**config.mk**
```make
export PLATFORM = asap7
export DESIGN_NAME = dc_fu_dma_burst_engine
export DESIGN_NICKNAME = d
export VERILOG_FILES = /design/src/rtl/dc_fu_dma_burst_engine.sv
export SDC_FILE = /design/constraint.sdc
export NUM_CORES = 1
export LEC_CHECK = 0
export BUFFER_PORTS_ARGS = -buffer_cell BUFx2_ASAP7_75t_R
export CAP_MARGIN = 25
export CORE_MARGIN = 1.5
export CORE_UTILIZATION = 52
export CORNER = BC
export CTS_BUF_LIST = BUFx4_ASAP7_75t_R BUFx8_ASAP7_75t_R
export DETAILED_ROUTE_END_ITERATION = 8
export GPL_ROUTABILITY_DRIVEN = 0
export GPL_TIMING_DRIVEN = 0
export PLACE_DENSITY = 0.87
export SYNTH_ARGS = -nofsm -noshare
export SYNTH_HDL_FRONTEND = slang
export SYNTH_SLANG_ARGS = --single-unit
```
**constraint.sdc**
```tcl
# times in ps, capacitances in fF
create_clock -name clk -period 340 [get_ports clk]
set_input_delay 17 -clock clk [delete_from_list [all_inputs] [get_ports clk]]
set_output_delay 17 -clock clk [all_outputs]
set_load 1 [all_outputs]
```
**src/rtl/dc_fu_dma_burst_engine.sv**
```systemverilog
// AXI4 read DMA for the fetching unit: splits a word-count job into INCR bursts
// that never cross a 4 KB boundary, keeps several in flight, streams data out.
module dc_fu_dma_burst_engine #(
   parameter int unsigned FETCH_WORD_COUNT_WIDTH = 16,
   parameter int unsigned AXI_ARADDR_WIDTH       = 32,
   parameter int unsigned AXI_DATA_WIDTH         = 16,
   parameter int unsigned MAX_BURST_LEN          = 16,
   parameter int unsigned MAX_OUTSTANDING        = 4
) (
   input  logic                              clk,
   input  logic                              rst,
   input  logic                              en,
   input  logic                              start_fetch,
   input  logic [FETCH_WORD_COUNT_WIDTH-1:0] fetch_word_count,
   input  logic [AXI_ARADDR_WIDTH-1:0]       base_addr,
   output logic                              busy,
   output logic                              done,
   output logic [1:0]                        error_flag,
   output logic                              unaligned_read,
   output logic [7:0]                        axi_arid,
   output logic [1:0]                        axi_arlock,
   output logic [3:0]                        axi_arcache,
   output logic [2:0]                        axi_arprot,
   output logic [3:0]                        axi_arqos,
   output logic [3:0]                        axi_arregion,
   output logic [AXI_ARADDR_WIDTH-1:0]       axi_araddr,
   output logic [7:0]                        axi_arlen,
   output logic [2:0]                        axi_arsize,
   output logic [1:0]                        axi_arburst,
   output logic                              axi_arvalid,
   input  logic                              axi_arready,
   input  logic [7:0]                        axi_rid,
   input  logic [AXI_DATA_WIDTH-1:0]         axi_rdata,
   input  logic [1:0]                        axi_rresp,
   input  logic                              axi_rlast,
   input  logic                              axi_rvalid,
   output logic                              axi_rready,
   output logic [AXI_DATA_WIDTH-1:0]         out_data,
   output logic                              out_valid,
   output logic                              out_last,
   input  logic                              out_ready
);

   localparam int unsigned CW    = FETCH_WORD_COUNT_WIDTH;
   localparam int unsigned AW    = AXI_ARADDR_WIDTH;
   localparam int unsigned BYTES = AXI_DATA_WIDTH / 8;
   localparam int unsigned SIZE  = $clog2(BYTES);
   localparam int unsigned OW    = $clog2(MAX_OUTSTANDING + 1);

   typedef enum logic [1:0] {IDLE, CHECK, RUN, FINISH} state_t;

   state_t        state;
   logic [AW-1:0] next_addr;
   logic [CW-1:0] ar_remaining;
   logic [CW-1:0] beats_remaining;
   logic [OW-1:0] outstanding;
   logic          arvalid_q;

   logic [12:0]   room_bytes;
   logic [12:0]   room_words;
   logic [31:0]   burst_len;
   logic [8:0]    ar_words;
   logic          ar_hs;
   logic          r_hs;
   logic          issue;
   logic          unused_rid;

   assign axi_arid     = '0;
   assign axi_arlock   = '0;
   assign axi_arcache  = '0;
   assign axi_arprot   = '0;
   assign axi_arqos    = '0;
   assign axi_arregion = '0;
   assign axi_arsize   = 3'(SIZE);
   assign axi_arburst  = 2'b01;
   assign axi_arvalid  = arvalid_q;
   assign unused_rid   = ^axi_rid;

   assign axi_rready = out_ready & en & (state == RUN);
   assign out_valid  = axi_rvalid & (state == RUN);
   assign out_data   = axi_rdata;
   assign out_last   = out_valid & (beats_remaining == CW'(1));

   assign ar_hs    = arvalid_q & axi_arready & en;
   assign r_hs     = axi_rvalid & axi_rready;
   assign ar_words = {1'b0, axi_arlen} + 9'd1;
   assign issue    = (state == RUN) && (ar_remaining != '0) &&
                     (outstanding < OW'(MAX_OUTSTANDING)) && !arvalid_q;

   // Burst length: min of words left to request, max burst, words to the 4 KB line.
   always_comb begin
      room_bytes = 13'h1000 - {1'b0, next_addr[11:0]};
      room_words = room_bytes >> SIZE;
      burst_len  = 32'(ar_remaining);
      if (burst_len > 32'(MAX_BURST_LEN)) burst_len = 32'(MAX_BURST_LEN);
      if (burst_len > 32'(room_words))    burst_len = 32'(room_words);
   end

   always_ff @(posedge clk or posedge rst) begin
      if (rst) begin
         state           <= IDLE;
         busy            <= 1'b0;
         done            <= 1'b0;
         error_flag      <= '0;
         unaligned_read  <= 1'b0;
         next_addr       <= '0;
         axi_araddr      <= '0;
         axi_arlen       <= '0;
         arvalid_q       <= 1'b0;
         ar_remaining    <= '0;
         beats_remaining <= '0;
         outstanding     <= '0;
      end else if (en) begin
         case (state)
            IDLE: begin
               if (start_fetch) begin
                  next_addr       <= base_addr;
                  ar_remaining    <= fetch_word_count;
                  beats_remaining <= fetch_word_count;
                  error_flag      <= '0;
                  unaligned_read  <= 1'b0;
                  busy            <= 1'b1;
                  state           <= CHECK;
               end
            end
            CHECK: begin
               if (SIZE > 0 && (next_addr & AW'(BYTES - 1)) != '0) begin
                  unaligned_read <= 1'b1;
                  done           <= 1'b1;
                  busy           <= 1'b0;
                  state          <= FINISH;
               end else if (ar_remaining == '0) begin
                  done  <= 1'b1;
                  busy  <= 1'b0;
                  state <= FINISH;
               end else begin
                  state <= RUN;
               end
            end
            RUN: begin
               if (issue) begin
                  arvalid_q  <= 1'b1;
                  axi_araddr <= next_addr;
                  axi_arlen  <= 8'(burst_len - 32'd1);
               end
               if (ar_hs) begin
                  arvalid_q    <= 1'b0;
                  next_addr    <= next_addr + (AW'(ar_words) << SIZE);
                  ar_remaining <= ar_remaining - CW'(ar_words);
               end
               // Simultaneous AR accept and burst completion cancel out.
               case ({ar_hs, r_hs & axi_rlast})
                  2'b10:   outstanding <= outstanding + OW'(1);
                  2'b01:   outstanding <= outstanding - OW'(1);
                  default: outstanding <= outstanding;
               endcase
               if (r_hs) begin
                  beats_remaining <= beats_remaining - CW'(1);
                  if (axi_rresp != 2'b00 && error_flag == 2'b00)
                     error_flag <= axi_rresp;
               end
               if (beats_remaining == '0 && outstanding == '0) begin
                  done  <= 1'b1;
                  busy  <= 1'b0;
                  state <= FINISH;
               end
            end
            FINISH: begin
               done  <= 1'b0;
               state <= IDLE;
            end
            default: state <= IDLE;
         endcase
      end
   end

endmodule

```
# After elaboration in Yosys (flattened, before gate mapping)
# Index checks and enable logic that the tools add are counted.
totals:
  word_cells: 107
  regBits: 115
  output_inout_bits: 95
  input_bits: 82
op_classes:
  order_cmp: 3
  eq_ne: 13
  n_mux: 34
  reduce_logical: 29
  bitwise_logic: 8
  add_sub_neg: 8
op_table:
  columns: ["operator", "n"]
  rows:
  - ["16-bit two-way mux", 4]
  - ["32-bit two-way mux", 2]
  - ["16-bit case mux with 2 select lines", 2]
  - ["32-bit case mux with 2 select lines", 1]
  - ["32-bit by 10-bit adder with 32-bit output", 1]
  - ["16-bit zero test", 2]
  - ["16-bit by 1-bit == test with 1-bit output, second input constant", 1]
  - ["16-bit by 12-bit greater-than comparator with 1-bit output", 1]
  - ["16-bit by 5-bit greater-than comparator with 1-bit output, second input constant", 1]
  - ["4-bit AND reduction", 4]
  - ["16-bit nonzero test", 1]
  - ["16-bit by 1-bit subtractor with 16-bit output, second input constant", 1]
  - ["16-bit by 9-bit subtractor with 16-bit output", 1]
  - ["1-bit two-way mux", 13]
  - ["13-bit by 12-bit subtractor with 13-bit output, first input constant", 1]
  - ["3-bit AND reduction", 4]
  - ["2-bit two-way mux", 5]
  - ["5-bit AND reduction", 2]
  - ["2-bit nonzero test", 5]
  - ["8-bit by 1-bit adder with 9-bit output, second input constant", 1]
  - ["1-bit bitwise AND", 8]
  - ["8-bit two-way mux", 1]
  - ["2-bit inequality test, second input constant", 4]
  - ["2-bit case mux with 4 select lines", 1]
  - ["17 further kinds", 28]

# Depth between registers and ports, before layout
# Gate-level depths: netlist of the first run.
depth:
  word_depth: 7
  ltp_mapped: 15
  ltp_nobuf: 14

# Worst setup path after synthesis of the first run
# Ideal clock, no wire load.
synth_timing:
  path_type: "register -> register"
  start: "register axi_arlen[2]"
  end: "register next_addr[28]"
  arrival_ps: 369.4
  required_time_ps: 324.5
  path_slack_ps: -44.9
  stages_incl_launch_ff: 16
  setup_ps: 15.5
  cell_sequence: "DFFASRHQNx1 > BUFx6f > OR4x1 > BUFx6f > XNOR2x1 > XNOR2x1 > OR5x1 > AND2x2 > OAI21x1 > OA21x2 > FAx1 > OR4x1 > OR3x1 > OR3x1 > AO21x1 > AOI22x1"
synth_between:
  elab_chain_len: 4
synth_rtl:
  columns: ["item", "line", "source"]
  rows:
  - ["start: declaration", "27", "output logic [7:0] axi_arlen,"]
  - ["start signal: assignment", "144", "axi_arlen <= 8'(burst_len - 32'd1);"]
  - ["8-bit by 1-bit adder with 9-bit output", "86", "assign ar_words = {1'b0, axi_arlen} + 9'd1;"]
  - ["32-bit by 10-bit adder with 32-bit output", "148", "next_addr <= next_addr + (AW'(ar_words) << SIZE);"]
  - ["32-bit two-way mux", "146", "if (ar_hs) begin"]
  - ["32-bit case mux with 2 select lines", "114", "case (state)"]
  - ["end signal: assignment", "117", "next_addr <= base_addr;"]
  - ["end signal: assignment", "148", null]
  - ["end: declaration", "53", "logic [AW-1:0] next_addr;"]
# Every way passes these cells. The select of a mux whose other input is x is not followed.
# A chain may end at the register's enable or synchronous reset.

# Worst setup path in the final report of the first run
layout_timing:
  start: "register axi_arlen[1]"
  end: "register next_addr[26]"
# Same word-level chain as after synthesis.

==> results of run 1 <==
[power groups by stage]
stage	combinational, mW	clock (mW)	sequential, mW
floorplan	1.65	0	1.07
global placement	1.95	0	1.10
detailed placement	1.98	0	1.09
CTS	2.08	0.271	1.08
global route	2.21	0.285	1.10
finish	2.13	0.273	1.08
[logic make-up after synthesis]
logic type	after synthesis	synth area share
and+or+nand+nor	233	0.1855
AOI/OAI and AO/OA	286	0.2771
DFF	112	0.3672
buffers and inverters	218	0.1141
adders and majority gates	11	0.01627
other	2	0.0007565
xor gates and xnor gates	28	0.03909
[layout make-up]
class                      instances  area, µm²  area share
tie                              142      6.211     0.04260
multi-input combinational        558      60.04      0.4118
sequential                       112      42.46      0.2912
timing repair buffer             240      18.63      0.1278
clock buffer                       9     0.9185    0.006299
tap                              108      3.149     0.02160
inverter                         104      4.636     0.03180
clock inverter                     7      1.356    0.009299
buffer                           112      8.413     0.05769
[routing by layer]
metal,GRT usage,vias to the layer above,routed length (µm)
M7,0,-,0
M6,0,0,0
M5,0.02751,2,104
M4,0.02912,133,479
M3,0.2438,1031,1570
M2,0.2555,5301,944
M1,-,3641,-
[path summary, 6_finish.rpt]
| kind | from | endpoint |
|---|---|---|
| worst min register to register | beats_remaining[10] | beats_remaining[10] |
| worst min-delay path | fetch_word_count[5] | beats_remaining[5] |
| max in group asynchronous | rst | outstanding[1] |
| worst max register to register | axi_arlen[1] | next_addr[26] |
| worst max-delay path | axi_arlen[1] | next_addr[26] |
| min in group asynchronous | rst | axi_araddr[21] |
[flip-flops by register name, summed over array words and instances, names as in the netlist]
| signal | flops |
|---|---|
| ar_remaining | 16 |
| state | 2 |
| axi_arvalid | 1 |
| done | 1 |
| error_flag | 2 |
| next_addr | 32 |
| axi_araddr | 32 |
| outstanding | 3 |
| beats_remaining | 16 |
| unaligned_read | 1 |
| axi_arlen | 5 |
| busy | 1 |
[synth_stat cells]
master	number
INVx1	104
AOI221x1	1
OR4x1	12
OR2x2	10
BUFx2	107
AO22x1	13
NOR2x1	13
OR5x1	4
AO31x2	1
XOR2x2	7
AO21x1	78
AO21x2	3
XNOR2x2	19
AOI22x1	19
AND3x1	43
AO32x1	13
DFFASRHQNx1	112
OA31x2	3
FAx1	6
OAI21x1	28
BUFx6f	4
OA22x2	2
OA21x2	61
OA33x2	1
AND3x2	2
AND2x2	26
AOI211x1	1
AOI21x1	32
OAI22x1	13
AND5x1	4
OA211x2	13
AO221x1	4
TIEHIx1	1
MAJx2	5
NAND2x1	58
TIELOx1	1
NAND3x1	4
NAND2x2	1
OR3x1	37
XNOR2x1	2
BUFx3	3
AND4x1	19
[worst max-delay path, delay by kind of cell (launching register included)]
family          cells  cell delay (ps)
xor+xnor            2               36
buf+inv             2               33
compound gates      4               55
simple gates        6              168
flops               1               42
fa+ha+maj           1               16
[timing repair]
| action | CTS | global route |
|---|---|---|
| endpoints found under the setup margin | 7 | 8 |
| setup buffers | 19 | 6 |
| hold endpoints to repair | 90 | 0 |
| resized for setup | 9 | 3 |
| pin swaps | 12 | 10 |
| hold buffers | 93 | 0 |
[per-stage QoR]
step           setup slack, ps  power [mW]    util
2_1_floorplan           -39.75       2.715       -
3_3_place_gp            -58.94       3.044  0.6179
3_5_place_dp            -61.32       3.071  0.6210
4_1_cts                 -30.04       3.428  0.6722
5_1_grt                 -35.64       3.587  0.6735
6_report                -27.39       3.488  0.6735
==> impl_results.md, run 1 <==
- Worst hold path class: in -> reg
- Min setup slack post-route: -27.39 ps
- Num rows: 54
- # IOs: ~180
- Initial detailed-routing violation count: roughly 270
- Total congestion overflow: 0
- Drt wl/cell: 2.226 µm
- Clk Latency, worst-skew pair: about 55 ps
- Max-slew headroom at the worst pin: 0.6689
- First drt pass iteration count: 4
- Synthesized area: around 120 µm²
- Core area: roughly 220 µm²
- CP startpoint kind: flop
- Internal Power: 1.972 mW
- Leakage: slightly below 80 nW
- Die W: roughly 18 µm
- Largest net degree at the start of global routing: 48
- Clk slew on worst S/H paths: between 20 and 30 ps
- VDD IR max: between 0.007 and 0.008 V
- Cts bufs inserted: 9
- Setup total negative slack: -119.8 ps
- DRC violations left: 0
- Share of cells above drive strength 1: 0.4120
- Finished Layout Cells: 1,392
- R2r setup slk: -27 ps
- Die height: between 15 and 20 µm
- Hold WS: -0.2726 ps
- Clock sink count: ~110
- Outcome: finished with violations
- Path type of the worst setup path: reg -> reg
- CP Cell Sequence: BUFx3 -> OR4x1 -> BUFx6f -> XNOR2x1 -> XNOR2x1 -> OR5x1 -> AND2x4 -> AOI21x1 -> OA21x2 -> FAx1 -> OR4x2 -> OR3x2 -> OR3x1 -> AO21x1 -> AOI22x1
- Final wirelength: ~3.1 mm
- Non-Filler Cell Area, Final: between 100 and 150 µm²
- Crit path max fanout: 5
- DP Wirelength: 2.287 mm
- First-pass GRT wire length: 4.765 mm
- Vias in the first global route: a little over 9,000
- Sequential share of power: 0.311
- CP dominant cell by count: XNOR2x1
- Most frequent cells in the layout: BUFx2, TIEHIx1, DFFASRHQNx1, INVx1, AO21x1
- Leading cell type in the layout, fill and taps excluded: BUFx2
- Yosys top cell area share: 0.3672
- # fillers: approximately 1,100
- Nets: 1,367
- RSZ-0062 raised after global routing: yes
- Routed vias/inst: between 7 and 8
- Root Driver: BUFx4
- Synth area leader: DFFASRHQNx1
- DP Area: 134.5 µm²
- Crit end category: flop
- Number of synthesized register bits: ~110
- Clk pwr share: 0.078
- Clk_skew: about 5.4 ps
- Ant diodes: 0
- Setup violators final: 6
- Cells after Synth: 890
- Max Buffers Root-to-Sink: 2
- Period minus WS final: approximately 370 ps
- Least-Margin Pin Slew: between 100 and 150 ps
- Max-cap violations: 0
- Sequential fraction of the synthesis area: 0.3672
- Worst Path Arrival: slightly above 400 ps
- Comb pwr share: 0.611
- Syn avg cell area: 0.1299 µm²
- Achievable Freq: around 2.7 GHz
- DR vias: between 10,000 and 15,000
- Hold Vio Cnt, Final: 1
- Number of routed nets with antenna violations: 0
- GRT Total Usage: 0.1145
- Placed cell count: 1,261
- Synthesis Warnings: 1
- Layout area overhead: 26.10%
- Synth top area cells: DFFASRHQNx1, BUFx2, AO21x1
- Synth unique cells: 42
- Slowest-stage cell, CP: DFFASRHQNx1
- Port bufs: roughly 120
- Worst Path Required: approximately 380 ps
- Sw frac: 0.4347
- Hold depth: 5
- Worst path max stage delay: approximately 42 ps
- Tcrit/Tclk final: 1.081
- Power Dens Cells: 23,920 nW/µm²
- Reg2reg path depth: 15
- Failing checks: negative hold slack, negative setup slack
- Die area: about 320 µm²
- Net Sw Power: between 1.5 and 2 mW
- Starting Density: 0.5341
- Htree depth: 3
- Pins Over Slew Limit: 0
- CTS tree: done
Power figures use the tool's default switching activity.
==> run 2: changes to the inputs <==
REMOVE_ABC_BUFFERS = 1   (was unset)
==> impl_results.md, run 2 (synthesis results as in run 1) <==
- Outcome: finished with violations (unchanged)
- Failing checks: negative setup slack (was negative hold slack, negative setup slack)
- Vias in the first global route: 8,440 (was 9,200)
- Largest net degree at the start of global routing: 69 (was 48)
- Min setup slack post-route: -35.79 ps (was -27.39 ps)
- Initial detailed-routing violation count: 147 (was 271)
- Num rows: 54 (unchanged)
- CTS tree: done (unchanged)
- Final wirelength: 2.605 mm (was 3.098 mm)
- Clk Latency, worst-skew pair: 53 ps (was 55 ps)
- Worst Path Arrival: 413 ps (was 406 ps)
- Routed vias/inst: 7.254 (was 7.261)
- Htree depth: 3 (unchanged)
- Clock sink count: 112 (unchanged)
- Nets: 1,256 (was 1,367)
- CP startpoint kind: flop (unchanged)
- Power Dens Cells: 24,360 nW/µm² (was 23,920 nW/µm²)
- Hold WS: 0.8192 ps (was -0.2726 ps)
- Total power: 3.376 mW (was 3.488 mW)
- Setup violators final: 11 (was 6)
- Max-slew headroom at the worst pin: 0.2780 (was 0.6689)
- Path type of the worst setup path: reg -> reg (unchanged)
- Port bufs: 106 (was 121)
- Ant diodes: 0 (unchanged)
- Layout area overhead: 19.83% (was 26.10%)
- Worst hold path class: in -> reg (unchanged)
- DRC violations left: 0 (unchanged)
- Clk_skew: 4.968 ps (was 5.401 ps)
- VDD IR max: 0.007500 V (was 0.007270 V)
- Max-cap violations: 0 (unchanged)
- RSZ-0062 raised after global routing: yes (unchanged)
- Pins Over Slew Limit: 0 (unchanged)
- # IOs: 177 (unchanged)
- HP Start: base_addr[6] (was fetch_word_count[5])
- Cts bufs inserted: 9 (unchanged)
- Tcrit/Tclk final: 1.105 (was 1.081)
- Die W: 17.91 µm (unchanged)
- Least-Margin Pin Slew: 231.0 ps (was 105.9 ps)
- DR vias: 9,292 (was 10,110)
- Leakage: 73.66 nW (was 77.78 nW)
- Worst reg2reg startpoint: axi_arlen[0] (was axi_arlen[1])
- Finished Layout Cells: 1,281 (was 1,392)
- Share of cells above drive strength 1: 0.3589 (was 0.4120)
- Core area: 216.5 µm² (unchanged)
- # fillers: 1,093 (was 1,094)
- Period minus WS final: 375.8 ps (was 367.4 ps)
- GRT Total Usage: 0.09581 (was 0.1145)
- Worst Path Required: 377 ps (was 379 ps)
- Post-layout util: 0.6400 (was 0.6735)
- Total congestion overflow: 0 (unchanged)
- First drt pass iteration count: 4 (unchanged)
- Drt wl/cell: 2.034 µm (was 2.226 µm)
- Most frequent cells in the layout: BUFx2, TIEHIx1, DFFASRHQNx1, INVx1, AO21x1 (unchanged)
- DP Wirelength: 1.781 mm (was 2.287 mm)
- Crit path max fanout: 5 (unchanged)
- Number of routed nets with antenna violations: 0 (unchanged)
- Placed cell count: 1,136 (was 1,261)
- Achievable Freq: 2.661 GHz (was 2.722 GHz)
- Max Buffers Root-to-Sink: 2 (unchanged)
- Root Driver: BUFx4 (unchanged)
- Clk slew on worst S/H paths: 27 ps (was 28 ps)
- Critical path origin: axi_arlen[0] (was axi_arlen[1])
- Starting Density: 0.5341 (unchanged)
- Die height: 17.91 µm (unchanged)
- First-pass GRT wire length: 4.141 mm (was 4.765 mm)
- Hold Vio Cnt, Final: 0 (was 1)
- R2r setup slk: -36 ps (was -27 ps)
- Leading cell type in the layout, fill and taps excluded: BUFx2 (unchanged)
- Biggest regs: axi_araddr: 32 flops, next_addr: 32 flops (unchanged)
- Crit end category: flop (unchanged)
- Die area: 320.8 µm² (unchanged)
-- run 2: layout make-up --
cell class              count  area, µm²  share of cell area
clock buffers               9     0.9185            0.006629
clock inverters             7      1.137            0.008207
inverters                 104      4.666             0.03367
multi-input cells         558      60.32              0.4353
flip-flops and latches    112      42.46              0.3064
well taps                 108      3.149             0.02273
tie cells                 142      6.211             0.04482
repair buffers            241      19.71              0.1423
-- run 2: routing by layer --
layer / vias to the layer above / wire length, µm / global-route usage
M1: 3419 / - / -
M4: 126 / 327 / 0.02900
M6: 0 / 14 / 0.004998
M7: - / 0 / 0
M3: 725 / 1275 / 0.1910
M5: 12 / 102 / 0.02313
M2: 5010 / 885 / 0.2217
-- run 2: timing repair --
action	in CTS	in global routing
setup buffers	22	14
hold buffers	90	4
setup endpoints to repair	62	35
endpoints found under the hold margin	120	4
pin swaps	17	14
resized for setup	11	7
-- run 2: worst paths after layout --
check,end,cells past startpoint
max,next_addr[26],14
max reg2reg,next_addr[26],14
min in group asynchronous,axi_araddr[30],5
min reg2reg,beats_remaining[10],1
max in group asynchronous,axi_araddr[7],6
min,next_addr[6],4
-- run 2: stage by stage --
stage,TNS [ps],setup WS (ps),area [µm²]
floorplan,-3441,-69.80,113.1
global placement,-10336,-143.4,124.0
detailed placement,-3670,-102.3,125.7
CTS,-168.0,-35.57,136.8
global route,-269.2,-43.24,138.6
finish,-206.8,-35.79,138.6
-- run 2: worst max-delay path, cell delays in order (launching register included) --
cell	delay, ps
DFFASRHQNx1	47
BUFx3	17
OR4x2	36
XNOR2x1	22
XNOR2x1	17
OR5x1	38
AND2x4	19
OAI21x1	9
OA21x2	20
FAx1	16
OR4x2	35
OR3x2	31
OR3x1	22
AO21x1	16
AOI22x1	12
-- run 2: power breakdown --
group          switching, mW  leakage [nW]  total (mW)  internal (mW)
Combinational          0.926          59.1        1.93           1.00
Clock                  0.193          1.30       0.277         0.0835
Sequential             0.312          13.3        1.17          0.856
Total                   1.43          73.7        3.38           1.94
